**src/rtl/voice_allocator_pkg.sv**
```systemverilog
// Shared types and widths for the voice allocator slice.
// Envelope and controller state encodings live here.
package keyboard_pkg;

    localparam int NOTE_W = 8;
    localparam int SHIFT_W = 4;
    localparam logic [NOTE_W-1:0] NOTE_SILENT = 8'h00;

    typedef enum logic [1:0] {
        ENV_IDLE,
        ENV_ATTACK,
        ENV_SUSTAIN,
        ENV_RELEASE
    } env_state_t;

    typedef enum logic [1:0] {
        CTL_IDLE,
        CTL_MATCH,
        CTL_APPLY
    } ctl_state_t;

    typedef enum logic [2:0] {
        ACT_NONE,
        ACT_LOAD,
        ACT_RETRIG,
        ACT_RELEASE,
        ACT_HOLD
    } act_t;

    function automatic int max2(input int a, input int b);
        return (a > b) ? a : b;
    endfunction

endpackage

```
**src/rtl/voice_allocator_if.sv**
```systemverilog
// Event handshake and per-voice output bundle.
// master = event source / mixer side, slave = allocator.
interface voice_allocator_if
    import keyboard_pkg::*;
#(
    parameter int NUM_VOICES = 3
);
    logic                          ev_valid;
    logic                          ev_ready;
    logic                          ev_down;
    logic [NOTE_W-1:0]             ev_note;
    logic [NOTE_W*NUM_VOICES-1:0]  voice_note;
    logic [SHIFT_W*NUM_VOICES-1:0] voice_shift;
    logic [NUM_VOICES-1:0]         voice_active;

    modport master (
        output ev_valid, ev_down, ev_note,
        input  ev_ready, voice_note, voice_shift, voice_active
    );

    modport slave (
        input  ev_valid, ev_down, ev_note,
        output ev_ready, voice_note, voice_shift, voice_active
    );
endinterface

```
**src/rtl/voice_allocator_envelope.sv**
```systemverilog
// One voice slot: note register plus attack/sustain/release envelope.
// Controller strobes take priority over the envelope step.
module voice_envelope
    import keyboard_pkg::*;
#(
    parameter int ATTACK_TICKS  = 2500000,
    parameter int RELEASE_TICKS = 9868928,
    parameter int MAX_SHIFT     = 8
) (
    input  logic               clk,
    input  logic               reset,
    input  logic               i_load,
    input  logic               i_retrig,
    input  logic               i_release,
    input  logic               i_hold,
    input  logic               i_pedal_up,
    input  logic [NOTE_W-1:0]  i_note,
    output logic [NOTE_W-1:0]  o_note,
    output logic [SHIFT_W-1:0] o_shift,
    output env_state_t         o_state
);
    localparam int CNT_W = $clog2(max2(ATTACK_TICKS, RELEASE_TICKS) + 1);
    localparam logic [CNT_W-1:0] ATK_LAST = CNT_W'(ATTACK_TICKS - 1);
    localparam logic [CNT_W-1:0] REL_LAST = CNT_W'(RELEASE_TICKS - 1);
    localparam logic [SHIFT_W-1:0] SHIFT_MAX = SHIFT_W'(MAX_SHIFT);

    env_state_t         r_state;
    logic [SHIFT_W-1:0] r_shift;
    logic [CNT_W-1:0]   r_cnt;
    logic [NOTE_W-1:0]  r_note;
    logic               r_held;

    // Strobes first, then pedal release, then the envelope step.
    always_ff @(posedge clk or posedge reset) begin
        if (reset) begin
            r_state <= ENV_IDLE;
            r_shift <= SHIFT_MAX;
            r_cnt   <= '0;
            r_note  <= NOTE_SILENT;
            r_held  <= 1'b0;
        end else if (i_load) begin
            r_note  <= i_note;
            r_shift <= SHIFT_MAX;
            r_state <= ENV_ATTACK;
            r_cnt   <= '0;
            r_held  <= 1'b0;
        end else if (i_retrig) begin
            r_state <= ENV_ATTACK;
            r_cnt   <= '0;
            r_held  <= 1'b0;
        end else if (i_release) begin
            r_state <= ENV_RELEASE;
            r_cnt   <= '0;
            r_held  <= 1'b0;
        end else if (i_hold) begin
            r_held  <= 1'b1;
        end else if (i_pedal_up && r_held) begin
            r_state <= ENV_RELEASE;
            r_cnt   <= '0;
            r_held  <= 1'b0;
        end else begin
            unique case (r_state)
                ENV_IDLE: begin
                    r_cnt <= '0;
                end
                ENV_ATTACK: begin
                    if (r_cnt == ATK_LAST) begin
                        r_cnt <= '0;
                        if (r_shift <= SHIFT_W'(1)) begin
                            r_shift <= '0;
                            r_state <= ENV_SUSTAIN;
                        end else begin
                            r_shift <= r_shift - SHIFT_W'(1);
                        end
                    end else begin
                        r_cnt <= r_cnt + CNT_W'(1);
                    end
                end
                ENV_SUSTAIN: begin
                    r_shift <= '0;
                    r_cnt   <= '0;
                end
                ENV_RELEASE: begin
                    if (r_cnt == REL_LAST) begin
                        r_cnt <= '0;
                        if (r_shift >= SHIFT_MAX - SHIFT_W'(1)) begin
                            r_shift <= SHIFT_MAX;
                            r_state <= ENV_IDLE;
                            r_note  <= NOTE_SILENT;
                        end else begin
                            r_shift <= r_shift + SHIFT_W'(1);
                        end
                    end else begin
                        r_cnt <= r_cnt + CNT_W'(1);
                    end
                end
            endcase
        end
    end

    assign o_note  = r_note;
    assign o_shift = r_shift;
    assign o_state = r_state;
endmodule

```
**src/rtl/voice_allocator.sv**
```systemverilog
// Voice allocator: match/allocate/steal controller with LRU ranks.
// Optional macro SUSTAIN_PEDAL_EN adds the sustain_pedal input.
module voice_allocator
    import keyboard_pkg::*;
#(
    parameter int NUM_VOICES    = 3,
    parameter int ATTACK_TICKS  = 2500000,
    parameter int RELEASE_TICKS = 9868928,
    parameter int MAX_SHIFT     = 8
) (
    input logic clk,
    input logic reset,
`ifdef SUSTAIN_PEDAL_EN
    input logic sustain_pedal,
`endif
    voice_allocator_if.slave bus
);
    localparam int IDX_W = $clog2(NUM_VOICES);
    typedef logic [IDX_W-1:0] idx_t;

    ctl_state_t        r_ctl;
    logic              r_ready;
    logic              r_down;
    logic [NOTE_W-1:0] r_note;
    act_t              r_act;
    idx_t              r_tgt;
    idx_t              r_rank [NUM_VOICES];

    logic [NOTE_W-1:0]  w_note  [NUM_VOICES];
    logic [SHIFT_W-1:0] w_shift [NUM_VOICES];
    env_state_t         w_state [NUM_VOICES];
    logic w_hit;
    logic w_free;
    idx_t w_hit_idx;
    idx_t w_free_idx;
    idx_t w_old_idx;
    act_t w_act;
    idx_t w_tgt;
    logic w_pedal;
    logic w_pedal_up;

`ifdef SUSTAIN_PEDAL_EN
    logic r_pedal;

    // Previous pedal level, for the falling-edge release.
    always_ff @(posedge clk or posedge reset) begin
        if (reset) r_pedal <= 1'b0;
        else       r_pedal <= sustain_pedal;
    end

    assign w_pedal    = sustain_pedal;
    assign w_pedal_up = r_pedal & ~sustain_pedal;
`else
    assign w_pedal    = 1'b0;
    assign w_pedal_up = 1'b0;
`endif

    // Find same-note voice, lowest idle voice and oldest voice.
    always_comb begin
        w_hit      = 1'b0;
        w_hit_idx  = '0;
        w_free     = 1'b0;
        w_free_idx = '0;
        w_old_idx  = '0;
        for (int i = 0; i < NUM_VOICES; i++) begin
            if (w_state[i] != ENV_IDLE && w_note[i] == r_note) begin
                w_hit     = 1'b1;
                w_hit_idx = idx_t'(i);
            end
            if (w_state[i] == ENV_IDLE && !w_free) begin
                w_free     = 1'b1;
                w_free_idx = idx_t'(i);
            end
            if (r_rank[i] == idx_t'(NUM_VOICES - 1)) w_old_idx = idx_t'(i);
        end
    end

    // Pick the action and target voice for the latched event.
    always_comb begin
        w_act = ACT_NONE;
        w_tgt = w_hit_idx;
        if (r_note == NOTE_SILENT) begin
            w_act = ACT_NONE;
        end else if (r_down) begin
            if (w_hit) begin
                w_act = ACT_RETRIG;
            end else if (w_free) begin
                w_act = ACT_LOAD;
                w_tgt = w_free_idx;
            end else begin
                w_act = ACT_LOAD;
                w_tgt = w_old_idx;
            end
        end else if (w_hit && (w_state[w_hit_idx] == ENV_ATTACK ||
                               w_state[w_hit_idx] == ENV_SUSTAIN)) begin
            w_act = w_pedal ? ACT_HOLD : ACT_RELEASE;
        end
    end

    // Controller FSM: latch event, decide, apply and age LRU ranks.
    always_ff @(posedge clk or posedge reset) begin
        if (reset) begin
            r_ctl   <= CTL_IDLE;
            r_ready <= 1'b1;
            r_down  <= 1'b0;
            r_note  <= NOTE_SILENT;
            r_act   <= ACT_NONE;
            r_tgt   <= '0;
            for (int i = 0; i < NUM_VOICES; i++) r_rank[i] <= idx_t'(i);
        end else begin
            case (r_ctl)
                CTL_IDLE: begin
                    if (bus.ev_valid && r_ready) begin
                        r_note  <= bus.ev_note;
                        r_down  <= bus.ev_down;
                        r_ready <= 1'b0;
                        r_ctl   <= CTL_MATCH;
                    end
                end
                CTL_MATCH: begin
                    r_act <= w_act;
                    r_tgt <= w_tgt;
                    r_ctl <= CTL_APPLY;
                end
                CTL_APPLY: begin
                    r_ready <= 1'b1;
                    r_ctl   <= CTL_IDLE;
                    if (r_act == ACT_LOAD || r_act == ACT_RETRIG) begin
                        for (int i = 0; i < NUM_VOICES; i++) begin
                            if (idx_t'(i) == r_tgt)
                                r_rank[i] <= '0;
                            else if (r_rank[i] < r_rank[r_tgt])
                                r_rank[i] <= r_rank[i] + idx_t'(1);
                        end
                    end
                end
                default: begin
                    r_ctl   <= CTL_IDLE;
                    r_ready <= 1'b1;
                end
            endcase
        end
    end

    for (genvar g = 0; g < NUM_VOICES; g++) begin : g_voice
        logic w_sel;
        assign w_sel = (r_ctl == CTL_APPLY) && (r_tgt == idx_t'(g));

        voice_envelope #(
            .ATTACK_TICKS (ATTACK_TICKS),
            .RELEASE_TICKS(RELEASE_TICKS),
            .MAX_SHIFT    (MAX_SHIFT)
        ) u_env (
            .clk       (clk),
            .reset     (reset),
            .i_load    (w_sel && r_act == ACT_LOAD),
            .i_retrig  (w_sel && r_act == ACT_RETRIG),
            .i_release (w_sel && r_act == ACT_RELEASE),
            .i_hold    (w_sel && r_act == ACT_HOLD),
            .i_pedal_up(w_pedal_up),
            .i_note    (r_note),
            .o_note    (w_note[g]),
            .o_shift   (w_shift[g]),
            .o_state   (w_state[g])
        );
    end

    // Pack per-voice registers onto the output bus.
    always_comb begin
        bus.voice_note   = '0;
        bus.voice_shift  = '0;
        bus.voice_active = '0;
        for (int i = 0; i < NUM_VOICES; i++) begin
            bus.voice_note[i*NOTE_W +: NOTE_W]    = w_note[i];
            bus.voice_shift[i*SHIFT_W +: SHIFT_W] = w_shift[i];
            bus.voice_active[i] = (w_state[i] != ENV_IDLE);
        end
    end

    assign bus.ev_ready = r_ready;
endmodule

```
**src/flat_wrapper.sv**
```systemverilog
// flat-port wrapper written by rule: the top's interface ports become plain ports
module voice_allocator_flat import keyboard_pkg::*;
#(
    parameter int NUM_VOICES    = 3,
    parameter int ATTACK_TICKS  = 2500000,
    parameter int RELEASE_TICKS = 9868928,
    parameter int MAX_SHIFT     = 8
)
  (clk, reset, bus_ev_valid, bus_ev_down, bus_ev_note, bus_ev_ready, bus_voice_note, bus_voice_shift, bus_voice_active);
  voice_allocator_if #(.NUM_VOICES(NUM_VOICES)) bus_i ();
  input logic clk;
  input logic reset;
  input wire logic [$bits(bus_i.ev_valid)-1:0] bus_ev_valid;
  input wire logic [$bits(bus_i.ev_down)-1:0] bus_ev_down;
  input wire logic [$bits(bus_i.ev_note)-1:0] bus_ev_note;
  output wire logic [$bits(bus_i.ev_ready)-1:0] bus_ev_ready;
  output wire logic [$bits(bus_i.voice_note)-1:0] bus_voice_note;
  output wire logic [$bits(bus_i.voice_shift)-1:0] bus_voice_shift;
  output wire logic [$bits(bus_i.voice_active)-1:0] bus_voice_active;
  assign bus_i.ev_valid = bus_ev_valid;
  assign bus_i.ev_down = bus_ev_down;
  assign bus_i.ev_note = bus_ev_note;
  assign bus_ev_ready = bus_i.ev_ready;
  assign bus_voice_note = bus_i.voice_note;
  assign bus_voice_shift = bus_i.voice_shift;
  assign bus_voice_active = bus_i.voice_active;
  voice_allocator #(.NUM_VOICES(NUM_VOICES), .ATTACK_TICKS(ATTACK_TICKS), .RELEASE_TICKS(RELEASE_TICKS), .MAX_SHIFT(MAX_SHIFT)) u_core (.clk(clk), .reset(reset), .bus(bus_i));
endmodule
```
**config.mk**
```make
export PLATFORM = asap7
export DESIGN_NAME = voice_allocator_flat
export DESIGN_NICKNAME = d
export VERILOG_FILES = /design/src/rtl/voice_allocator_pkg.sv /design/src/rtl/voice_allocator_if.sv /design/src/rtl/voice_allocator_envelope.sv /design/src/rtl/voice_allocator.sv /design/src/flat_wrapper.sv
export SDC_FILE = /design/constraint.sdc
export NUM_CORES = 1
export LEC_CHECK = 0
export ABC_AREA = 1
export BUFFER_PORTS_ARGS = -buffer_cell BUFx2_ASAP7_75t_R
export CELL_PAD_IN_SITES_DETAIL_PLACEMENT = 1
export CELL_PAD_IN_SITES_GLOBAL_PLACEMENT = 2
export CORE_MARGIN = 1.2
export CORE_UTILIZATION = 45
export CORNER = BC
export DETAILED_ROUTE_END_ITERATION = 10
export HOLD_SLACK_MARGIN = 10.0
export PLACE_DENSITY_LB_ADDON = 0.1
export SKIP_CTS_REPAIR_TIMING = 1
export SYNTH_ARGS = -nofsm -noshare
export SYNTH_HDL_FRONTEND = slang
export SYNTH_SLANG_ARGS = --single-unit
```
**constraint.sdc**
```tcl
# times in ps, capacitances in fF
create_clock -name clk -period 960 [get_ports clk]
set_input_delay 288 -clock clk [delete_from_list [all_inputs] [get_ports clk]]
set_output_delay 288 -clock clk [all_outputs]
set_load 1 [all_outputs]
```
### Yosys cells after proc, flatten, opt, wreduce, memory -nomap -nowiden

Cells that the tools add are included.

| word-level totals | value |
|---|---|
| register bits after elaboration | 137 |
| output and inout bits | 40 |

| cells by class | value |
|---|---|
| add/subtract/negate cells | 12 |
| order comparisons | 11 |
| equal/unequal tests | 63 |
| mux-type cells | 132 |
| bitwise gates (word level) | 3 |
| reductions and logical operators | 70 |

Operators with widths:

| kind | count |
|---|---|
| 24-bit two-way mux | 18 |
| 24-bit one-hot mux with 3 select lines | 3 |
| 8-bit two-way mux | 21 |
| 4-bit two-way mux | 24 |
| 2-bit two-way mux | 44 |
| 24-bit by 1-bit adder with 24-bit output (second input constant) | 3 |
| 24-bit by 22-bit equality test with 1-bit output (second input constant) | 3 |
| 24-bit equality test (second input constant) | 3 |
| 5-bit inequality test (second input constant) | 12 |
| 6-bit AND reduction | 9 |
| 4-bit one-hot mux with 3 select lines | 3 |
| 2-bit nonzero test | 15 |
| 8-bit equality test | 3 |
| 2-bit equality test (second input constant) | 11 |
| 1-bit logical AND | 22 |
| 2-bit inequality test (second input constant) | 9 |
| 3-bit inequality test (second input constant) | 6 |
| 2-bit one-hot mux with 2 select lines | 4 |
| 5-bit nonzero test | 3 |
| 4-bit by 1-bit adder with 4-bit output (second input constant) | 3 |
| 2-bit by 1-bit equality test with 1-bit output (second input constant) | 6 |
| 4-bit by 3-bit greater-or-equal comparator with 1-bit output (second input constant) | 3 |
| 4-bit by 1-bit less-or-equal comparator with 1-bit output (second input constant) | 3 |
| 4-bit inequality test (second input constant) | 3 |
| 24 further kinds | 57 |

### Logic depth before layout (Yosys ltp)

Gate-level depths: netlist of the first run.

| logic depth | value |
|---|---|
| depth after elaboration | 14 |
| depth in mapped cells | 11 |

### By module

From an unflattened synthesis of the first run, not the netlist that was laid out.

| unflattened totals | value |
|---|---|
| cells, all modules | 1229 |
| area total of the unflattened synthesis | 160.657 um2 |

Modules (own cells, without submodules):

| module | times used | cells each | area an instance (um2) | sequential area each (um2) |
|---|---|---|---|---|
| voice_envelope (u_core.g_voice[0].u_env) | 1 | 335 | 44.279 | 14.784 |
| voice_envelope (u_core.g_voice[1].u_env) | 1 | 323 | 42.924 | 14.784 |
| voice_envelope (u_core.g_voice[2].u_env) | 1 | 327 | 42.821 | 14.784 |
| voice_allocator | 1 | 244 | 30.633 | 8.340 |

### Worst setup path before layout of the first run

OpenSTA, ideal clock, no wires.

| path | value |
|---|---|
| path kind | register -> output |
| start | reg u_core.g_voice[1].u_env.r_state[0] |
| end | out bus_voice_active[1] |
| arrival time | 88.3 ps |
| data required time | 672.0 ps |
| setup slack | 583.7 ps |
| stages on the path, launching flop included | 4 |
| cell sequence | DFFASRHQNx1 BUFx2 AND2x2 INVx1 |

| between the ends | value |
|---|---|
| word-level cells in the longest chain between the ends | 1 |

RTL lines:

| item | RTL line | RTL |
|---|---|---|
| from (decl) | voice_allocator_envelope.sv:27 | `env_state_t r_state;` |
| from (signal assigned) | voice_allocator_envelope.sv:36 | `r_state <= ENV_IDLE;` |
| from (signal assigned) | voice_allocator_envelope.sv:44 | `r_state <= ENV_ATTACK;` |
| from (signal assigned) | voice_allocator_envelope.sv:48 | `r_state <= ENV_ATTACK;` |
| 2-bit nonzero test | voice_allocator.sv:176 | `bus.voice_active[i] = (w_state[i] != ENV_IDLE);` |
| to (decl) | flat_wrapper.sv:19 | `output wire logic [$bits(bus_i.voice_active)-1:0] bus_voice_active;` |

No other way between the ends.

### Worst setup path in the final report of the first run

| path | value |
|---|---|
| start | reg u_core.g_voice[0].u_env.r_state[0] |
| end | out bus_voice_active[0] |

| between the ends | value |
|---|---|
| word-level cells in the longest chain between the ends | 1 |

RTL lines:

| item | RTL line |
|---|---|
| from (decl) | voice_allocator_envelope.sv:27 |
| from (signal assigned) | voice_allocator_envelope.sv:36 |
| from (signal assigned) | voice_allocator_envelope.sv:44 |
| from (signal assigned) | voice_allocator_envelope.sv:48 |
| 2-bit nonzero test | voice_allocator.sv:176 |

No other way between the ends.

==> impl_metrics.csv, run 1 <==
group,metric,value,unit
status,outcome,"finished clean",
sta,fin_tns_setup,0,ps
synth,synth-async-reset-ratio,100,%
critical_path,path_cells,"NAND2x1, BUFx2",
critical_path,worstSetupEndpointType,"output pin",
synth,avgSynthCellArea,0.132,µm²
sta,worst_slew_pin_slew,136,ps
floorplan,start_util,46.0,%
floorplan,fp.dieH,19.7,µm
floorplan,die-area,390,µm²
finish,layout.nets,1213,
clock_tree,clkTransAtPathRegs,12,ps
synth,yosysWarningCount,1,
synth,synthesis.area,135,µm²
finish,fin_area,152,µm²
min_path,hp-class,"reg -> reg",
drt,drc_errors,0,
drt,wl_per_cell,1.89,µm
drt,wirelength,2.53,mm
floorplan,die_w,19.7,µm
clock_tree,cts_tree,"built",
synth,yosysSeqAreaShare,38.1,%
synth,ys_top_cells_by_area,"DFFASRHQNx1 38%, NAND2x1 8.1%, NOR2x1 7.6%",
clock_tree,clock_path_buffers,2,
drt,avgViaCountPerCell,6.65,
sta,min_period,471,ps
job,maxCapViolations,0,
clock_tree,numCtsBuffers,17,
drt,drtIter0Drc,200,
synth,ys_ff_latch,136,
critical_path,cp.required,672,ps
sta,slew_headroom,57.4,%
sta,rsz0062_at_grt,"false",
pwr,p_leak,74.3,nW
clock_tree,root_buffer,"BUFx4",
critical_path,critPathTopFamily,"flip-flops",
critical_path,path_class,"reg -> out",
grt,grt_max_degree,87,
critical_path,critPathMaxFanout,7,
clock_tree,clk_latency,64,ps
drt,final_antenna_net_count,0,
clock_tree,h-tree-depth,4,
critical_path,crit_path_start_kind,"flop",
critical_path,worstPathArrival,183,ps
pwr,vdd_drop_max,2.81,mV
sta,setup_viol,0,
grt,grt-ovfl-total,0,
critical_path,critical_path.max_stage_delay,57,ps
sta,hold_viol_final,0,
finish,areaGrowthSynthToFinish,12.4,%
grt,grt_pass1_vias,8524,
place,io_buffer_count,51,
synth,yosysTopAreaCell,"DFFASRHQNx1",
grt,grt_pass1_wl,4.20,mm
place,dpl.hpwl,1.87,mm
sta,hold_ws,39.7,ps
grt,grt_usage,8.25,%
finish,antenna_cells,0,
floorplan,core,294,µm²
sta,fmaxAchievable,2.12,GHz
synth,synthFlopType,"DFFASRHQNx1",
finish,drive_gt1_share,19.5,%
finish,finish.utilization,51.7,%
synth,synth_common_cells,"168 x INVx1, 136 x DFFASRHQNx1, 126 x NAND2x1",
place,place_congestion,0.528,
clock_tree,cts_sinks,136,
synth,synth_top_area_share,38.1,%
synth,ys_types,41,
synth,yosysMostFrequentCell,"INVx1",
synth,netlist_instances,1022,
drt,dr.pass1.iters,2,
sta,fin_skew,3.98,ps
floorplan,placementRows,63,
critical_path,cp_slowest_cell,"DFFASRHQNx1",
sta,min_period_over_period,49.1,%
critical_path,crit_buf_inv,1,
sta,slew_viol_final,0,
pwr,power.density,6560,mW/mm²
place,post_dp_cell_area,146,µm²
floorplan,io_pins,52,
drt,vias,8907,
[through the flow]
stage | total power (W) | worst slack, ps | std cells
2_1_floorplan | 0.000709 | 313 | 1157
3_3_place_gp | 0.000766 | 486 | 1306
3_5_place_dp | 0.000769 | 486 | 1306
4_1_cts | 0.00100 | 483 | 1338
5_1_grt | 0.00104 | 478 | 1340
6_report | 0.000997 | 489 | 1340
[power breakdown]
group          leakage (nW)  internal [W]  switching (W)
registers              14.1      0.000215      0.0000744
logic                  55.2      0.000215       0.000259
clock network          4.97      0.000142      0.0000919
[cells by family (layout without fill, tap and decap cells)]
group | Yosys count | count (layout) | share of synthesized area (%)
simple gates | 452 | 452 | 34.1
buf+inv | 209 | 266 | 7.85
compound gates | 176 | 176 | 14.2
flops | 136 | 136 | 38.1
xor+xnor | 48 | 48 | 5.69
other cells | 1 | 136 | 0.0323
[worst reg2reg max path: stages (launching register included)]
cell and delay [ps]:
DFFASRHQNx1 64, INVx3 20, NOR2x2 15, AND3x1 55, NOR2x1 41, INVx1 14
AOI21x1 39, BUFx6f 27, AND3x4 24
[sequential cells by signal (all words and copies together), names as in the netlist]
register                      count
u_core.g_voice.u_env.o_state      6
u_core.g_voice.u_env.o_note      24
u_core.g_voice.u_env.r_cnt       72
u_core.r_rank                     6
u_core.r_act                      2
u_core.r_note                     8
u_core.r_ctl                      2
u_core.r_down                     1
u_core.g_voice.u_env.o_shift     12
u_core.r_tgt                      2
u_core.bus.ev_ready               1
[layer usage]
| metal | wire length (µm) | GRT usage (%) | vias to the layer above |
|---|---|---|---|
| M7 | 0 | 0 | - |
| M3 | 1240 | 16.2 | 221 |
| M5 | 45 | 1.89 | 0 |
| M4 | 102 | 1.90 | 41 |
| M2 | 1150 | 20.4 | 5156 |
| M6 | 0 | 0 | 0 |
| M1 | - | - | 3489 |
[cell type report]
| type | instances | area (µm²) |
|---|---|---|
| repair buffers | 54 | 4.27 |
| fillers | 2069 | 142 |
| tie cells | 136 | 5.95 |
| clock buffers | 24 | 4.72 |
| well taps | 126 | 3.67 |
| clock inverters | 8 | 0.685 |
| inverters | 180 | 8.15 |
| flip-flops and latches | 136 | 51.6 |
| multi-input cells | 676 | 73.1 |
[worst paths after layout]
check | start | endpoint | slack [ps] | cells after the start
worst max-delay path | u_core.g_voice[0].u_env.o_state[0] | bus_voice_active[0] | 489 | 2
worst min-delay path | u_core.bus.ev_ready | u_core.bus.ev_ready | 40 | 1
worst max register to register | u_core.r_tgt[0] | u_core.g_voice[2].u_env.r_cnt[20] | 646 | 8
worst min register to register | u_core.bus.ev_ready | u_core.bus.ev_ready | 40 | 1
max in group asynchronous | reset | u_core.g_voice[0].u_env.o_shift[3] | 593 | 3
min in group asynchronous | reset | u_core.g_voice[1].u_env.r_cnt[16] | 241 | 2
[cells in the final DEF (no fill, tap or decap), types with 19 or more instances in the layout]
cell type | Yosys | layout
AND2x2 | 26 | 26
AND3x1 | 61 | 61
AND3x4 | 20 | 20
AND4x1 | 19 | 19
AO21x1 | 47 | 47
AOI21x1 | 29 | 29
BUFx2 | 21 | 52
DFFASRHQNx1 | 136 | 136
INVx1 | 168 | 167
NAND2x1 | 126 | 126
NAND3x1 | 27 | 27
NOR2x1 | 117 | 117
OA21x2 | 20 | 20
OAI21x1 | 64 | 64
TIEHIx1 | 1 | 136
XNOR2x2 | 22 | 22
XOR2x2 | 26 | 26
No activity file was read; power rests on OpenSTA's default activity.
==> run 2, diff against run 1 <==
--- a/config.mk
+++ b/config.mk
@@ -10,7 +10,7 @@
 export CELL_PAD_IN_SITES_DETAIL_PLACEMENT = 1
 export CELL_PAD_IN_SITES_GLOBAL_PLACEMENT = 2
 export CORE_MARGIN = 1.2
-export CORE_UTILIZATION = 45
+export CORE_UTILIZATION = 38
 export CORNER = BC
 export DETAILED_ROUTE_END_ITERATION = 10
 export HOLD_SLACK_MARGIN = 10.0
==> constraint.sdc (replaced) <==
# times in ps, capacitances in fF
create_clock -name clk -period 400 [get_ports clk]
set_input_delay 120 -clock clk [delete_from_list [all_inputs] [get_ports clk]]
set_output_delay 120 -clock clk [all_outputs]
set_load 1 [all_outputs]
==> run 2 against run 1 <==
  * Clock power up 130%
  * Sequential cell count unchanged
  * Clock skew up 0.60 ps
  * Core utilization down 8.2 points
  * Register-to-register slack worse by 550 ps
  * Critical path depth unchanged
  * Final cell count up 1.1%
  * Via count about the same
  * Worst setup slack worse by 400 ps
  * Die area up 16%
  * Combinational power up 140%
  * Largest power group unchanged
==> impl_metrics.csv, run 2 (same netlist as run 1, synthesis figures left out) <==
group,metric,value,unit
clock_tree,clk_latency,65,ps
critical_path,worstPathArrival,187,ps
place,place_ws,95.8,ps
pwr,p_clk_share,22.8,%
drt,avgViaCountPerCell,6.58,
sta,setup_viol,0,
critical_path,critPathMaxFanout,7,
finish,largest_register,"u_core.g_voice.u_env.r_cnt",
floorplan,io_pins,52,
pwr,power,0.00239,W
finish,antenna_cells,0,
grt,m2_usage,18.4,%
critical_path,r2r_cells,6,
drt,final_antenna_net_count,0,
critical_path,crit_path_start_kind,"flop",
place,place_congestion,0.549,
pwr,p_leak,74.4,nW
floorplan,placementRows,69,
status,outcome,"finished clean",
sta,fin_skew,4.58,ps
pwr,share_comb_of_total_power,48.0,%
grt,grt_pass1_vias,8777,
clock_tree,clkTransAtPathRegs,12,ps
min_path,holdPathStages,1,
pwr,power.internal,0.00136,W
pwr,p_switching,0.00103,W
finish,final_cell_mix,"167 x INVx1, 136 x DFFASRHQNx1, 136 x TIEHIx1",
sta,slew_headroom,57.9,%
min_path,worstHoldStart,"u_core.bus.ev_ready",
finish,drive_gt1_share,19.7,%
grt,grt-ovfl-total,0,
sta,hold_viol_final,0,
finish,areaGrowthSynthToFinish,12.7,%
floorplan,fp.dieH,21.3,µm
grt,grt_max_degree,48,
drt,wl_per_cell,1.98,µm
grt,grt_pass1_wl,4.40,mm
sta,hold_ws,39.0,ps
sta,fin_tns_setup,0,ps
finish,largest_reg_flops,72,
critical_path,rr_startpoint,"u_core.r_tgt[1]",
sta,worst_slew_pin_slew,135,ps
grt,grt_usage,7.44,%
pwr,power_frac_seq,29.2,%
pwr,vdd_drop_max,4.48,mV
drt,wirelength,2.69,mm
grt,grtUsagem4,1.77,%
critical_path,rrSetupSlack,94,ps
critical_path,path_class,"reg -> out",
finish,nFillCells,2301,
floorplan,die_w,21.3,µm
drt,drtIter0Drc,173,
clock_tree,cts_tree,"built",
place,io_buffer_count,51,
sta,slew_viol_final,0,
floorplan,core,350,µm²
sta,rsz0062_at_grt,"false",
min_path,hp-class,"reg -> reg",
sta,worst_slack,93.0,ps
clock_tree,root_buffer,"BUFx4",
job,maxCapViolations,0,
critical_path,r2r-end,"u_core.g_voice[0].u_env.r_cnt[12]",
drt,dr.pass1.iters,3,
sta,min_period,307,ps
grt,top_usage_layer,"M2",
clock_tree,numCtsBuffers,17,
min_path,hold_end,"u_core.bus.ev_ready",
drt,drc_errors,0,
pwr,power.density,15700,mW/mm²
clock_tree,cts_sinks,136,
sta,min_period_over_period,76.8,%
floorplan,start_util,38.6,%
critical_path,worstSetupEndpointType,"output pin",
critical_path,startpoint,"u_core.g_voice[0].u_env.o_state[0]",
place,dpl.hpwl,2.05,mm
clock_tree,clock_path_buffers,2,
floorplan,die-area,452,µm²
clock_tree,h-tree-depth,4,
pwr,switching_share,42.9,%
sta,fmaxAchievable,3.26,GHz
finish,layout.nets,1217,
finish,final_common_cell,"INVx1",
grt,grt_use_m3,14.5,%
critical_path,cp.required,280,ps
drt,vias,8910,
==> run 2: changes by cell type in the layout (fill, tap and decap cells not counted), sizes merged <==
cell  previous run  this run
INV            188       189
BUF             78        80
==> run 2: power groups by stage <==
| stage | Combinational (W) | Clock, W | Sequential (W) |
|---|---|---|---|
| 4_1_cts | 0.00115 | 0.000556 | 0.000700 |
| 5_1_grt | 0.00121 | 0.000574 | 0.000710 |
| 6_report | 0.00115 | 0.000546 | 0.000698 |
| 2_1_floorplan | 0.00107 | 0 | 0.000626 |
| 3_5_place_dp | 0.00115 | 0 | 0.000708 |
| 3_3_place_gp | 0.00115 | 0 | 0.000709 |
==> run 2: how the worst max path moves through the flow <==
| stage | cells past startpoint | slack [ps] | endpoint |
|---|---|---|---|
| after detailed placement | 6 | 96 | u_core.g_voice[0].u_env.r_cnt[15] |
| after global placement | 6 | 96 | u_core.g_voice[0].u_env.r_cnt[12] |
| after CTS | 2 | 86 | bus_voice_active[0] |
| final | 2 | 93 | bus_voice_active[0] |
| after global routing | 6 | 80 | u_core.g_voice[0].u_env.r_cnt[15] |
| after floorplan | 1 | 98 | u_core.bus.ev_ready |
==> run 2: through the flow <==
stage | cell area (µm²) | instances | util, %
finish | 153 | 1355 | 43.6
global route | 153 | 1355 | 43.6
CTS | 152 | 1354 | 43.5
detailed placement | 147 | 1323 | 42.0
global placement | 147 | 1323 | 42.0
floorplan | 141 | 1157 | -
==> run 2: layout make-up <==
type | instances | area, µm² | area share [%]
clock buffer | 22 | 4.48 | 2.93
sequential | 136 | 51.6 | 33.8
timing repair buffer | 58 | 4.56 | 2.99
clock inverter | 9 | 0.729 | 0.478
tap | 138 | 4.02 | 2.64
inverter | 180 | 8.15 | 5.34
multi-input combinational | 676 | 73.1 | 47.9
tie | 136 | 5.95 | 3.90
==> run 2: metal layers <==
metal	vias up	wire, µm	share of wire (%)
M1	3496	-	-
M6	0	0	0
M5	0	43	1.6
M4	45	110	4.1
M7	-	0	0
M2	5174	1230	46
M3	195	1300	48
==> run 2: worst max-delay path, stage by stage, from the launching register on <==
cell	delay, ps
DFFASRHQNx1	59
NAND2x1	41
BUFx2	24
==> run 3, diff against run 2 <==
--- a/config.mk
+++ b/config.mk
@@ -10,7 +10,7 @@
 export CELL_PAD_IN_SITES_DETAIL_PLACEMENT = 1
 export CELL_PAD_IN_SITES_GLOBAL_PLACEMENT = 2
 export CORE_MARGIN = 1.2
-export CORE_UTILIZATION = 38
+export CORE_UTILIZATION = 42
 export CORNER = BC
 export DETAILED_ROUTE_END_ITERATION = 10
 export HOLD_SLACK_MARGIN = 10.0
==> constraint.sdc (replaced) <==
# times in ps, capacitances in fF
create_clock -name clk -period 310 [get_ports clk]
set_input_delay 93 -clock clk [delete_from_list [all_inputs] [get_ports clk]]
set_output_delay 93 -clock clk [all_outputs]
set_load 1 [all_outputs]
==> run 3 against run 2 <==
  * Core utilization is 5.3 points higher
  * Critical path depth is 1 higher
  * Largest cell class unchanged
  * Largest power group unchanged
  * Non-clock buffer count is 10 higher
==> impl_metrics.csv, run 3 (same netlist as run 1, synthesis figures left out) <==
group,metric,value,unit
clock_tree,root_buffer,"BUFx4",
finish,nFillCells,2159,
drt,drtIter0Drc,144,
place,io_buffer_count,51,
sta,fin_skew,3.80,ps
drt,drc_errors,0,
grt,grt_pass1_wl,4.27,mm
finish,largest_reg_flops,72,
critical_path,cp.required,217,ps
critical_path,worstPathArrival,187,ps
sta,slew_viol_final,0,
finish,antenna_cells,0,
floorplan,fp.dieH,20.3,µm
critical_path,rrSetupSlack,50,ps
sta,min_period,280,ps
critical_path,startpoint,"u_core.g_voice[1].u_env.o_state[0]",
job,maxCapViolations,0,
critical_path,crit_path_end,"bus_voice_active[1]",
critical_path,r2r_cells,7,
drt,final_antenna_net_count,0,
clock_tree,h-tree-depth,4,
pwr,vdd_drop_max,6.41,mV
drt,dr.pass1.iters,4,
floorplan,die-area,414,µm²
clock_tree,clock_path_buffers,2,
place,dpl.hpwl,1.99,mm
floorplan,placementRows,65,
sta,hold_viol_final,0,
grt,grt_pass1_vias,8597,
critical_path,critPathMaxFanout,6,
pwr,p_leak,75.4,nW
sta,min_period_over_period,90.5,%
floorplan,die_w,20.3,µm
drt,wirelength,2.60,mm
clock_tree,clk_latency,64,ps
clock_tree,cts_sinks,136,
sta,fin_tns_setup,0,ps
grt,grt_max_degree,45,
sta,worst_slew_pin_slew,131,ps
sta,rsz0062_at_grt,"false",
place,place_congestion,0.528,
floorplan,start_util,43.1,%
clock_tree,cts_tree,"built",
place,place_ws,52.7,ps
critical_path,worstSetupEndpointType,"output pin",
pwr,power.density,20400,mW/mm²
min_path,hp-class,"reg -> reg",
critical_path,path_class,"reg -> out",
finish,final_common_cell,"INVx1",
clock_tree,clkTransAtPathRegs,12,ps
sta,setup_viol,0,
clock_tree,numCtsBuffers,17,
finish,largest_register,"u_core.g_voice.u_env.r_cnt",
critical_path,r2r-end,"u_core.g_voice[2].u_env.o_note[3]",
finish,areaGrowthSynthToFinish,13.4,%
finish,layout.nets,1227,
grt,grt-ovfl-total,0,
critical_path,crit_path_start_kind,"flop",
grt,grt_usage,7.92,%
finish,final_cell_mix,"167 x INVx1, 136 x DFFASRHQNx1, 136 x TIEHIx1",
drt,wl_per_cell,1.91,µm
status,outcome,"finished clean",
drt,vias,8882,
drt,avgViaCountPerCell,6.54,
sta,worst_slack,29.5,ps
floorplan,core,314,µm²
sta,slew_headroom,59.2,%
sta,fmaxAchievable,3.57,GHz
floorplan,io_pins,52,
critical_path,rr_startpoint,"u_core.r_tgt[0]",
finish,drive_gt1_share,20.4,%
==> run 3: layout make-up <==
cell class                      instances  area, µm²  share of cell area (%)
Multi-Input combinational cell        676       73.1                    47.6
Sequential cell                       136       51.6                    33.6
Inverter                              180       8.15                    5.31
Tie cell                              136       5.95                    3.88
Timing Repair Buffer                   68       5.32                    3.47
Clock buffer                           24       4.88                    3.18
Tap cell                              130       3.79                    2.47
Clock inverter                          8      0.656                   0.428
==> run 3: per-stage QoR <==
stage / instance area [µm²] / hold WS [ps] / total power [W] / instances / util (%)
finish: 153 / 39.4 / 0.00313 / 1358 / 48.9
global route: 153 / 36.5 / 0.00327 / 1358 / 48.9
CTS: 153 / 38.3 / 0.00317 / 1358 / 48.9
detailed placement: 148 / 39.3 / 0.00242 / 1326 / 47.1
global placement: 148 / 39.3 / 0.00241 / 1326 / 47.1
floorplan: 141 / 37.5 / 0.00219 / 1157 / -
==> run 3: power by group <==
part / internal, W / switching, W
Sequential: 0.000667 / 0.000202
Clock: 0.000455 / 0.000284
Combinational: 0.000686 / 0.000839
Total: 0.00181 / 0.00132
==> run 3: worst min path at each step <==
stage                   startpoint                  end  slack, ps  cells after the start
2_1_floorplan  u_core.bus.ev_ready  u_core.bus.ev_ready         38                      1
3_3_place_gp   u_core.bus.ev_ready  u_core.bus.ev_ready         39                      1
3_5_place_dp   u_core.bus.ev_ready  u_core.bus.ev_ready         39                      1
4_1_cts             bus_ev_note[3]     u_core.r_note[3]         38                      2
5_1_grt             bus_ev_note[2]     u_core.r_note[2]         36                      2
6_report       u_core.bus.ev_ready  u_core.bus.ev_ready         39                      1
==> run 3: worst max-delay path, cell delays in order, from the launching register on <==
cell and delay (ps):
DFFASRHQNx1 61, AND2x2 26, INVx1 17, BUFx2 19
==> run 3: per-layer routing <==
metal  track usage (%)  up-vias  wire (µm)
M4                2.10       39        122
M7                   0        -          0
M5                1.46        0         41
M6                   0        0          0
M2                19.4     5083       1170
M3                15.7      243       1260
M1                   -     3517          -
